### config.mk
export PLATFORM = asap7
export DESIGN_NAME = stat_display
export DESIGN_NICKNAME = d
export VERILOG_FILES = /design/src/rtl/stat_display.sv
export SDC_FILE = /design/constraint.sdc
export NUM_CORES = 1
export LEC_CHECK = 0
export BUFFER_PORTS_ARGS = -buffer_cell BUFx3_ASAP7_75t_R
export CAP_MARGIN = 20
export CELL_PAD_IN_SITES_DETAIL_PLACEMENT = 1
export CELL_PAD_IN_SITES_GLOBAL_PLACEMENT = 1
export CORE_AREA = 1 1 18.6 18.8
export CORNER = TC
export DETAILED_ROUTE_END_ITERATION = 10
export DIE_AREA = 0 0 19.6 19.8
export HOLD_SLACK_MARGIN = 8.0
export PLACE_DENSITY = 0.77
export SYNTH_ARGS = -nofsm -noshare
export SYNTH_HDL_FRONTEND = slang
export SYNTH_SLANG_ARGS = --single-unit
### constraint.sdc
# times in ps, capacitances in fF
create_clock -name clk -period 1530 [get_ports clk]
set_input_delay 76.5 -clock clk [delete_from_list [all_inputs] [get_ports clk]]
set_output_delay 76.5 -clock clk [all_outputs]
set_load 5 [all_outputs]
### src/rtl/stat_display.sv
// stat_display: shows one of four 32-bit statistics counters on an 8-digit
// multiplexed seven-segment display.
//
// Ports:
//   clk, rst           clock (posedge), asynchronous active-high reset
//   j_cnt/r_cnt/i_cnt  instruction-class counters
//   cyc_cnt            total cycle counter
//   sel_next           step button (level; rising edge steps sel)
//   refresh            re-convert the current selection while high
//   sel                selected counter: 0=J 1=R 2=I 3=Cycles
//   busy               binary-to-BCD conversion in progress
//   valid              bcd holds a completed conversion
//   bcd                10 BCD digits, [3:0]=units
//   ovf                value >= 100_000_000 (top two digits not displayed)
//   an                 digit enables, active-low one-hot, an[0]=units
//   seg                segments {g,f,e,d,c,b,a}, active-low
module stat_display #(
  parameter int unsigned SCAN_DIV = 16
) (
  input  logic        clk,
  input  logic        rst,
  input  logic [31:0] j_cnt,
  input  logic [31:0] r_cnt,
  input  logic [31:0] i_cnt,
  input  logic [31:0] cyc_cnt,
  input  logic        sel_next,
  input  logic        refresh,
  output logic [1:0]  sel,
  output logic        busy,
  output logic        valid,
  output logic [39:0] bcd,
  output logic        ovf,
  output logic [7:0]  an,
  output logic [6:0]  seg
);

  localparam int unsigned PW = (SCAN_DIV > 1) ? $clog2(SCAN_DIV) : 1;

  typedef enum logic {IDLE, CONV} state_t;

  state_t          state_q, state_d;
  logic [1:0]      sel_q, sel_d;
  logic            sel_next_q;
  logic            pending_q, pending_d;
  logic [31:0]     bin_q, bin_d;
  logic [39:0]     acc_q, acc_d;
  logic [4:0]      it_q, it_d;
  logic [39:0]     bcd_q, bcd_d;
  logic            valid_q, valid_d;
  logic            ovf_q, ovf_d;
  logic [PW-1:0]   presc_q, presc_d;
  logic [2:0]      idx_q, idx_d;

  logic            edge_det, req;
  logic [39:0]     acc_adj, acc_sh;
  logic [31:0]     bin_sh;
  logic [3:0]      nib;
  logic [3:0]      digit;
  logic [31:0]     upper;
  logic            blank;

  always_ff @(posedge clk or posedge rst) begin
    if (rst) begin
      state_q    <= IDLE;
      sel_q      <= '0;
      sel_next_q <= 1'b0;
      pending_q  <= 1'b1;
      bin_q      <= '0;
      acc_q      <= '0;
      it_q       <= '0;
      bcd_q      <= '0;
      valid_q    <= 1'b0;
      ovf_q      <= 1'b0;
      presc_q    <= '0;
      idx_q      <= '0;
    end else begin
      state_q    <= state_d;
      sel_q      <= sel_d;
      sel_next_q <= sel_next;
      pending_q  <= pending_d;
      bin_q      <= bin_d;
      acc_q      <= acc_d;
      it_q       <= it_d;
      bcd_q      <= bcd_d;
      valid_q    <= valid_d;
      ovf_q      <= ovf_d;
      presc_q    <= presc_d;
      idx_q      <= idx_d;
    end
  end

  // Double-dabble step: add 3 to every nibble >= 5, then shift {acc,bin} left.
  always_comb begin
    acc_adj = '0;
    nib     = '0;
    for (int unsigned k = 0; k < 10; k++) begin
      nib = acc_q[k*4 +: 4];
      acc_adj[k*4 +: 4] = (nib >= 4'd5) ? nib + 4'd3 : nib;
    end
    acc_sh = {acc_adj[38:0], bin_q[31]};
    bin_sh = {bin_q[30:0], 1'b0};
  end

  always_comb begin
    edge_det  = sel_next & ~sel_next_q;
    req       = edge_det | refresh;
    sel_d     = sel_q + {1'b0, edge_det};
    state_d   = state_q;
    pending_d = pending_q;
    bin_d     = bin_q;
    acc_d     = acc_q;
    it_d      = it_q;
    bcd_d     = bcd_q;
    valid_d   = valid_q;
    ovf_d     = ovf_q;
    case (state_q)
      IDLE: begin
        // Snapshot uses the post-increment selection so a same-cycle step is honoured.
        if (pending_q | req) begin
          case (sel_d)
            2'd0:    bin_d = j_cnt;
            2'd1:    bin_d = r_cnt;
            2'd2:    bin_d = i_cnt;
            default: bin_d = cyc_cnt;
          endcase
          acc_d     = '0;
          it_d      = '0;
          pending_d = 1'b0;
          state_d   = CONV;
        end
      end
      CONV: begin
        pending_d = pending_q | req;
        acc_d     = acc_sh;
        bin_d     = bin_sh;
        it_d      = it_q + 5'd1;
        if (it_q == 5'd31) begin
          bcd_d   = acc_sh;
          ovf_d   = |acc_sh[39:32];
          valid_d = 1'b1;
          state_d = IDLE;
        end
      end
      default: state_d = IDLE;
    endcase
  end

  always_comb begin
    presc_d = presc_q + PW'(1);
    idx_d   = idx_q;
    if (presc_q == PW'(SCAN_DIV - 1)) begin
      presc_d = '0;
      idx_d   = idx_q + 3'd1;
    end
  end

  // A digit is a leading zero when it and every displayed digit above it are zero.
  always_comb begin
    digit = bcd_q[{idx_q, 2'b00} +: 4];
    upper = bcd_q[31:0] >> {idx_q, 2'b00};
    blank = !ovf_q && (idx_q != 3'd0) && (upper == 32'd0);
    if (!valid_q || blank) begin
      seg = 7'h7F;
    end else begin
      case (digit)
        4'd0:    seg = 7'h40;
        4'd1:    seg = 7'h79;
        4'd2:    seg = 7'h24;
        4'd3:    seg = 7'h30;
        4'd4:    seg = 7'h19;
        4'd5:    seg = 7'h12;
        4'd6:    seg = 7'h02;
        4'd7:    seg = 7'h78;
        4'd8:    seg = 7'h00;
        4'd9:    seg = 7'h10;
        default: seg = 7'h7F;
      endcase
    end
  end

  assign sel   = sel_q;
  assign busy  = (state_q == CONV);
  assign valid = valid_q;
  assign bcd   = bcd_q;
  assign ovf   = ovf_q;
  assign an    = ~(8'b1 << idx_q);

endmodule
==> metrics, run 1 <==
Critical-path top delay cell=DFFASRHQNx1; vias in the first global route=9185; critical path class=reg2out; r2r worst-path depth=7; postcts setup bufs=0; Die W=19.6 µm; WP data arrival=roughly 600 ps; routed vias/inst=7.27; VDD IR max=1.13 mV; Syn Std Cell Area=121 µm²; first-pass GRT wire length=around 4700 µm; I/O Pins=between 150 and 200; Clk Latency, worst-skew pair=approximately 84 ps; critical-path cell list=INVx1 -> AND2x2 -> AO22x1 -> AO221x1 -> AND5x1 -> AO21x2 -> OR4x1 -> BUFx3; Setup Viol. Count Final=0; Max Root-Sink Buffers=2; CTS H-tree lvls=4; fin nets=between 1000 and 1500; status=finished, final reports clean; post-layout util=0.481; yosys warns=1; Starting Density=0.394; clock slew at reported path FFs=16 ps; ant diodes=0; Pins Over Slew Limit=0; core area=about 300 µm²; Die ar.=~390 µm²; largest net degree at the start of global routing=78; worst hold slack=~12 ps; die height=19.8 µm; post-synthesis register bit count=approximately 130; Via Count=9633; Pwr Density=4280 nW/µm²; DR DRC count=0; routed len/inst=about 2.2 µm; CTS tree=built; Synth Instances=900; fin crit share=0.444; FF-to-FF End=bin_q[30]$_DFFE_PP0P_; Core Rows=between 60 and 70; RSZ-0062 raised after global routing=no; most common cell after layout, fill and taps aside=BUFx3; worst-path fanout max=29; Register Area=49.7 µm²; TritonRoute pass-1 iters=5; total length of routed wires=2950 µm; sequential share of the synthesized area=0.409; Period minus WS final=a little under 700 ps; FILL cells=2098; r2r setup slk=1088 ps; Setup Skew=5.40 ps; CP max stage delay=approximately 150 ps; gpl congestion=between 0.5 and 0.6; Fin Setup TNS=0 ps; area of the multi-input gates=61.7 µm²; DP Worst Slack=around 940 ps; initial DRC count=295; Pleak=~110 nW; IO Port Bufs=191; Post-DP HPWL=2190 µm; CTS Hold Bufs=1; CP required=approximately 1500 ps; cts repair resizes=0; reg2reg start=sel[1]$_DFF_PP0_; CP endpoint kind=output port; Clock Tree Root=BUFx4; Worst Hold Class=in2async; syn avg cell area=0.135 µm²; Max Clk Rate=1.47 GHz; Overflow after GRT=0; Total GRT Usage=0.0927; layout cell share with drive strength beyond 1=0.351; Final Hold Fails=0; Sink Count=131; synth unique cells=35; CP Launch Type=flip-flop; post-route ant nets=0; Max Cap Violations=0; Max transition margin=0.242; Tightest Pin Transition=243 ps; area delta synth->final=22.1%; CTS Buf Count=17; commonest non-fill, non-tap cells in the layout=BUFx3 (198), DFFASRHQNx1 (131), TIEHIx1 (131); Final Worst Setup Slack=approximately 850 ps
-- stage by stage --
step                      cell area, µm²  instances  power, mW
after CTS                            148       1324      0.637
after global placement               143       1292      0.529
after floorplan                      127       1030      0.470
after detailed placement             143       1292      0.533
after global routing                 148       1325      0.659
final                                148       1325      0.634
-- worst max-delay path by stage --
| stage | start | end | depth (start not counted) |
|---|---|---|---|
| floorplan | rst | pending_q$_DFFE_PP1P_ | 1 |
| global placement | idx_q[1]$_DFFE_PP0P_ | seg[5] | 8 |
| detailed placement | idx_q[1]$_DFFE_PP0P_ | seg[3] | 8 |
| CTS | idx_q[1]$_DFFE_PP0P_ | seg[3] | 8 |
| global route | idx_q[1]$_DFFE_PP0P_ | seg[3] | 8 |
| finish | idx_q[1]$_DFFE_PP0P_ | seg[3] | 8 |
-- cell usage after synthesis (all sizes together) --
cell	count	share of area
AND2	37	0.027
DFFASRHQN	131	0.41
NAND2	57	0.042
AND5	5	0.0048
AO221	25	0.030
OA211	41	0.039
BUF	66	0.044
XNOR2	14	0.019
AND3	25	0.018
AO32	31	0.030
AND4	4	0.0034
AOI21	12	0.012
NOR2	23	0.017
AO22	2	0.0022
INV	104	0.038
AOI211	4	0.0058
TIEHI	1	0.00036
AO21	104	0.075
AOI22	1	0.0012
XOR2	2	0.0026
OAI22	10	0.012
OR4	7	0.0059
OR3	44	0.032
OA21	61	0.051
OR2	27	0.019
OAI21	57	0.055
NAND3	4	0.0053
OR5	1	0.00096
-- critical path: cells and delay by family (launching register included) --
kind	cells	cell delay, ps
flops	1	149
simple gates	3	124
buf+inv	2	123
compound gates	3	115
-- power by group --
group | leakage [nW] | total, mW | internal [mW] | switching, mW
combinational | 84.4 | 0.327 | 0.159 | 0.168
clock | 7.41 | 0.104 | 0.0637 | 0.0407
sequential | 21.5 | 0.202 | 0.150 | 0.0524
-- layout make-up --
class                           count  share of cell area
Multi-Input combinational cell    598               0.417
Sequential cell                   131               0.335
Timing Repair Buffer              200               0.118
Tie cell                          131              0.0387
Clock buffer                       25              0.0316
Inverter                          104              0.0314
Tap cell                          130              0.0256
Clock inverter                      6             0.00325
-- flip-flops by register name (all words and copies together) (netlist names) --
signal      flops
presc_q         4
ovf             1
sel             2
it_q            5
bin_q          32
acc_q          40
idx_q           3
bcd            40
sel_next_q      1
pending_q       1
busy            1
valid           1
-- cell families (layout without fill, tap and decap cells) --
group	count (synthesis)	after routing	synth area share
buf+inv	170	335	0.0818
xor+xnor	16	16	0.0211
compound gates	348	348	0.313
other cells	1	131	0.000360
flops	131	131	0.409
simple gates	234	234	0.174
-- per-layer routing --
metal	part of all wire	up-vias	global-route usage	wire, µm
M4	0.10	92	0.0373	307
M7	0	-	0	0
M3	0.46	534	0.179	1370
M5	0.031	0	0.0257	93
M6	0	0	0	0
M2	0.40	5402	0.213	1180
M1	-	3605	-	-
No activity file was read; power rests on OpenSTA's default activity.
==> run 2: changes to the inputs <==
--- a/config.mk
+++ b/config.mk
@@ -14,7 +14,7 @@
 export DETAILED_ROUTE_END_ITERATION = 10
 export DIE_AREA = 0 0 19.6 19.8
 export HOLD_SLACK_MARGIN = 8.0
-export PLACE_DENSITY = 0.77
+export PLACE_DENSITY = 0.8
 export SYNTH_ARGS = -nofsm -noshare
 export SYNTH_HDL_FRONTEND = slang
 export SYNTH_SLANG_ARGS = --single-unit
==> constraint.sdc (replaced) <==
# times in ps, capacitances in fF
create_clock -name clk -period 600 [get_ports clk]
set_input_delay 30 -clock clk [delete_from_list [all_inputs] [get_ports clk]]
set_output_delay 30 -clock clk [all_outputs]
set_load 5 [all_outputs]
==> metrics, run 2 (synthesized netlist as in run 1, its figures left out) <==
status=finished, final reports clean; Die ar.=388 µm²; Bufs and invs on worst path=2; Tightest Pin Transition=246 ps; routed len/inst=2.22 µm; largest net degree at the start of global routing=85; CP endpoint kind=output port; Clock Tree Root=BUFx4; Max Root-Sink Buffers=2; I/O Pins=between 150 and 200; RSZ-0062 raised after global routing=no; post-layout util=0.502; die height=19.8 µm; CP max stage delay=100 ps; Final Worst Setup Slack=83.8 ps; fin nets=roughly 1400; initial DRC count=330; postcts setup bufs=0; TritonRoute pass-1 iters=4; Setup Skew=7.84 ps; IO Port Bufs=191; gpl congestion=0.579; Starting Density=0.394; Pins Over Slew Limit=0; Via Count=about 10000; CP required=570 ps; Worst path top cell family by delay=compound AO/OA/AOI/OAI gates; ant diodes=0; critical-path cell list=INVx3 -> AO21x1 -> AO22x1 -> AO221x1 -> AND5x1 -> AO21x2 -> OR4x1 -> BUFx3; Final Hold Fails=0; first-pass GRT wire length=4780 µm; clock slew at reported path FFs=16 ps; Max transition margin=0.231; vias in the first global route=9194; Register Area=49.7 µm²; Max Cap Violations=0; layout cell share with drive strength beyond 1=0.392; CTS tree=built; Post-DP HPWL=between 2000 and 2500 µm; area delta synth->final=27.3%; total length of routed wires=3130 µm; DP Worst Slack=roughly 170 ps; Period minus WS final=516 ps; FILL cells=2175; core area=approximately 300 µm²; DR DRC count=0; CP Launch Type=flip-flop; Critical-path top delay cell=DFFASRHQNx1; post-route ant nets=0; area of the multi-input gates=61.7 µm²; Pleak=around 120 nW; Worst Hold Class=in2reg; Core Rows=65; cts repair resizes=0; commonest non-fill, non-tap cells in the layout=BUFx3 (198), DFFASRHQNx1 (131), TIEHIx1 (131); Max Clk Rate=1.94 GHz; WP data arrival=486 ps; CTS H-tree lvls=4; Setup Viol. Count Final=0; Die W=19.6 µm; CTS Buf Count=17; Pwr Density=10600 nW/µm²; Total GRT Usage=0.0954; Fin Setup TNS=0 ps; VDD IR max=2.79 mV; fin crit share=0.860; most common cell after layout, fill and taps aside=BUFx3; worst-path fanout max=24; Overflow after GRT=0; routed vias/inst=~7.1; Sink Count=131; critical path class=reg2out; Clk Latency, worst-skew pair=just under 90 ps
==> run 2: cell count changes in the layout (fill, tap and decap cells not counted), moves of 2 or more <==
| cell | change |
|---|---|
| INVx5 | +3 |
| INVx3 | -2 |
| BUFx10 | -3 |
| INVx6 | +4 |
| BUFx2 | +77 |
| BUFx6f | +2 |
==> run 2: layout make-up <==
class | instances | area share
Clock inverter | 11 | 0.00868
Sequential cell | 131 | 0.321
Tap cell | 130 | 0.0245
Clock buffer | 21 | 0.0265
Tie cell | 131 | 0.0371
Multi-Input combinational cell | 598 | 0.399
Inverter | 104 | 0.0301
Timing Repair Buffer | 281 | 0.152
==> run 2: final timing paths <==
kind                                 startpoint                    to  slack, ps  cells past startpoint
max in group asynchronous                   rst    bcd[4]$_DFFE_PP0P_        399                      6
hold / removal                         sel_next  sel_next_q$_DFF_PP0_         17                      5
setup / recovery           idx_q[0]$_DFFE_PP0P_                seg[5]         84                      8
min in group asynchronous                   rst  bin_q[8]$_DFFE_PP0P_         22                      5
hold reg to reg            presc_q[0]$_DFF_PP0_  presc_q[0]$_DFF_PP0_         59                      0
setup reg to reg               sel[1]$_DFF_PP0_  bin_q[0]$_DFFE_PP0P_        131                      9
==> run 2: worst register-to-register path, stage by stage, from the launching register on <==
cell	delay [ps]
DFFASRHQNx1	104
INVx1	97
AND3x1	47
AO21x1	57
AO32x1	50
AO221x1	25
BUFx2	21
INVx1	8
BUFx2	19
OAI22x1	13
==> run 2: what timing repair did <==
| item | 4_1_cts | 5_1_grt |
|---|---|---|
| hold endpoints to repair | 98 | 24 |
| hold buffers | 66 | 15 |
| endpoints found under the setup margin | 0 | 0 |
==> run 2: where the power goes <==
group / internal, mW / switching [mW] / total [mW]
Clock: 0.151 / 0.119 / 0.270
Combinational: 0.422 / 0.437 / 0.859
Sequential: 0.382 / 0.131 / 0.513
Total: 0.955 / 0.687 / 1.64
==> run 2: through the flow <==
stage | power (mW) | std cells | hold slack [ps] | instance area (µm²)
after floorplan | 1.20 | 1030 | 19.6 | 127
after global placement | 1.34 | 1294 | 36.5 | 143
after detailed placement | 1.35 | 1294 | 36.7 | 143
after CTS | 1.64 | 1392 | 8.88 | 153
after global routing | 1.70 | 1407 | 10.7 | 155
final | 1.64 | 1407 | 16.6 | 155
==> run 2: metal layers <==
metal,global-route usage,vias to the layer above,wire (µm)
M1,-,3768,-
M2,0.212,5544,1190
M3,0.190,564,1540
M4,0.0435,80,319
M5,0.0212,0,72
M6,0,0,0
M7,0,-,0
==> run 3: changes to the inputs <==
--- a/config.mk
+++ b/config.mk
@@ -9,10 +9,10 @@
 export CAP_MARGIN = 20
 export CELL_PAD_IN_SITES_DETAIL_PLACEMENT = 1
 export CELL_PAD_IN_SITES_GLOBAL_PLACEMENT = 1
-export CORE_AREA = 1 1 18.6 18.8
+export CORE_AREA = 1 1 19.5 17.9
 export CORNER = TC
 export DETAILED_ROUTE_END_ITERATION = 10
-export DIE_AREA = 0 0 19.6 19.8
+export DIE_AREA = 0 0 20.5 18.9
 export HOLD_SLACK_MARGIN = 8.0
 export PLACE_DENSITY = 0.8
 export SYNTH_ARGS = -nofsm -noshare
==> metrics, run 3 (synthesized netlist as in run 1, its figures left out) <==
status=finished with violations; failing checks=negative hold slack; most common cell after layout, fill and taps aside=BUFx3; Post-DP HPWL=2160 µm; Clk Latency, worst-skew pair=between 80 and 90 ps; Period minus WS final=568 ps; first-pass GRT wire length=roughly 4800 µm; Core Rows=62; Fin Setup TNS=0 ps; GR M2 Demand/Resource=0.207; postcts setup bufs=0; CP required=570 ps; ant diodes=0; routed vias/inst=about 7; Max Root-Sink Buffers=2; FILL cells=2153; Setup Skew=8.06 ps; post-route ant nets=0; vias in the first global route=9704; critical-path cell list=INVx1 -> AND2x2 -> AO22x1 -> AO221x1 -> AND5x1 -> AO21x2 -> OR4x1 -> BUFx3; gr busiest metal=M2; CP Launch Type=flip-flop; Overflow after GRT=0; DR DRC count=0; Sink Count=131; area of the multi-input gates=about 62 µm²; fin crit share=0.947; Pins Over Slew Limit=0; TritonRoute pass-1 iters=4; Register Area=roughly 50 µm²; Die ar.=387 µm²; Tightest Pin Transition=304 ps; WP data arrival=538 ps; Bufs and invs on worst path=2; Die W=~20 µm; Clock Tree Root=BUFx4; area delta synth->final=25.7%; core area=309 µm²; Setup Viol. Count Final=0; grt M3 use=0.198; Pwr Density=10700 nW/µm²; total length of routed wires=3060 µm; routed len/inst=2.21 µm; Critical-path top delay cell=DFFASRHQNx1; Final Worst Setup Slack=32.0 ps; CP endpoint kind=output port; Max Clk Rate=1.76 GHz; critical path class=reg2out; Starting Density=0.393; clock slew at reported path FFs=approximately 16 ps; Pleak=119 nW; IO Port Bufs=191; Worst Hold Class=in2async; M4 Use GR=0.0310; VDD IR max=between 3 and 4 mV; I/O Pins=between 150 and 200; worst-path fanout max=17; largest net degree at the start of global routing=92; Final Hold Fails=3; fin nets=roughly 1400; Max transition margin=0.0492; layout cell share with drive strength beyond 1=0.383; CTS tree=built; Via Count=9935; gpl congestion=0.553; DP Worst Slack=124 ps; Total GRT Usage=0.0962; CTS Buf Count=17; post-layout util=0.493; die height=between 15 and 20 µm; worst hold slack=-2.92 ps; Worst path top cell family by delay=simple AND/OR/NAND/NOR gates; Max Cap Violations=0; initial DRC count=396; CP max stage delay=114 ps; commonest non-fill, non-tap cells in the layout=BUFx3 (199), DFFASRHQNx1 (131), TIEHIx1 (131); RSZ-0062 raised after global routing=no; CTS H-tree lvls=4
[run 3: changes by cell type in the layout (fill, tap and decap cells not counted)]
cell and change:
BUFx6f -2, INVx6 -2, INVx4 +1, BUFx2 -18, BUFx10 +1, BUFx8 -3
INVx3 +3, BUFx3 +1
[run 3: timing repair]
item | CTS | global route
endpoints found under the hold margin | 105 | 0
resized for setup | 0 | 0
hold buffers | 63 | 0
[run 3: layout make-up]
type / instances / area share
clock buffers: 19 / 0.0248
clock inverters: 13 / 0.00927
inverters: 104 / 0.0305
multi-input cells: 598 / 0.405
flip-flops and latches: 131 / 0.325
well taps: 124 / 0.0237
tie cells: 131 / 0.0376
repair buffers: 262 / 0.144
[run 3: metal layers]
layer  part of all wire  routed length, µm  vias to the layer above
M3                 0.50               1530                      542
M1                    -                  -                     3730
M4                0.087                267                      141
M2                 0.36               1100                     5522
M6                    0                  0                        0
M5                0.050                152                        0
M7                    0                  0                        -
[run 3: worst paths after layout]
check / startpoint / to / slack (ps) / cells after the start
worst max-delay path: idx_q[1]$_DFFE_PP0P_ / seg[5] / 32 / 8
worst min-delay path: rst / bcd[33]$_DFFE_PP0P_ / -3 / 4
worst max register to register: sel[1]$_DFF_PP0_ / bin_q[4]$_DFFE_PP0P_ / 132 / 7
worst min register to register: presc_q[0]$_DFF_PP0_ / presc_q[0]$_DFF_PP0_ / 59 / 0
max in group asynchronous: rst / bcd[11]$_DFFE_PP0P_ / 406 / 5
min in group clk: i_cnt[17] / bin_q[17]$_DFFE_PP0P_ / 13 / 4
[run 3: power by group]
group          switching (mW)  internal [mW]  total, mW
clock network           0.118          0.142      0.260
registers               0.133          0.382      0.515
logic                   0.435          0.421      0.856
total                   0.686          0.944       1.63
[run 3: worst min-delay path, stage by stage]
cell and delay (ps):
BUFx2 15, BUFx3 16, BUFx2 19, INVx4 39
[run 3: through the flow]
step                area (µm²)  std cells  power [mW]
global route               153       1382        1.69
global placement           143       1287        1.34
CTS                        153       1382        1.64
floorplan                  127       1030        1.20
detailed placement         143       1287        1.36
finish                     153       1382        1.63
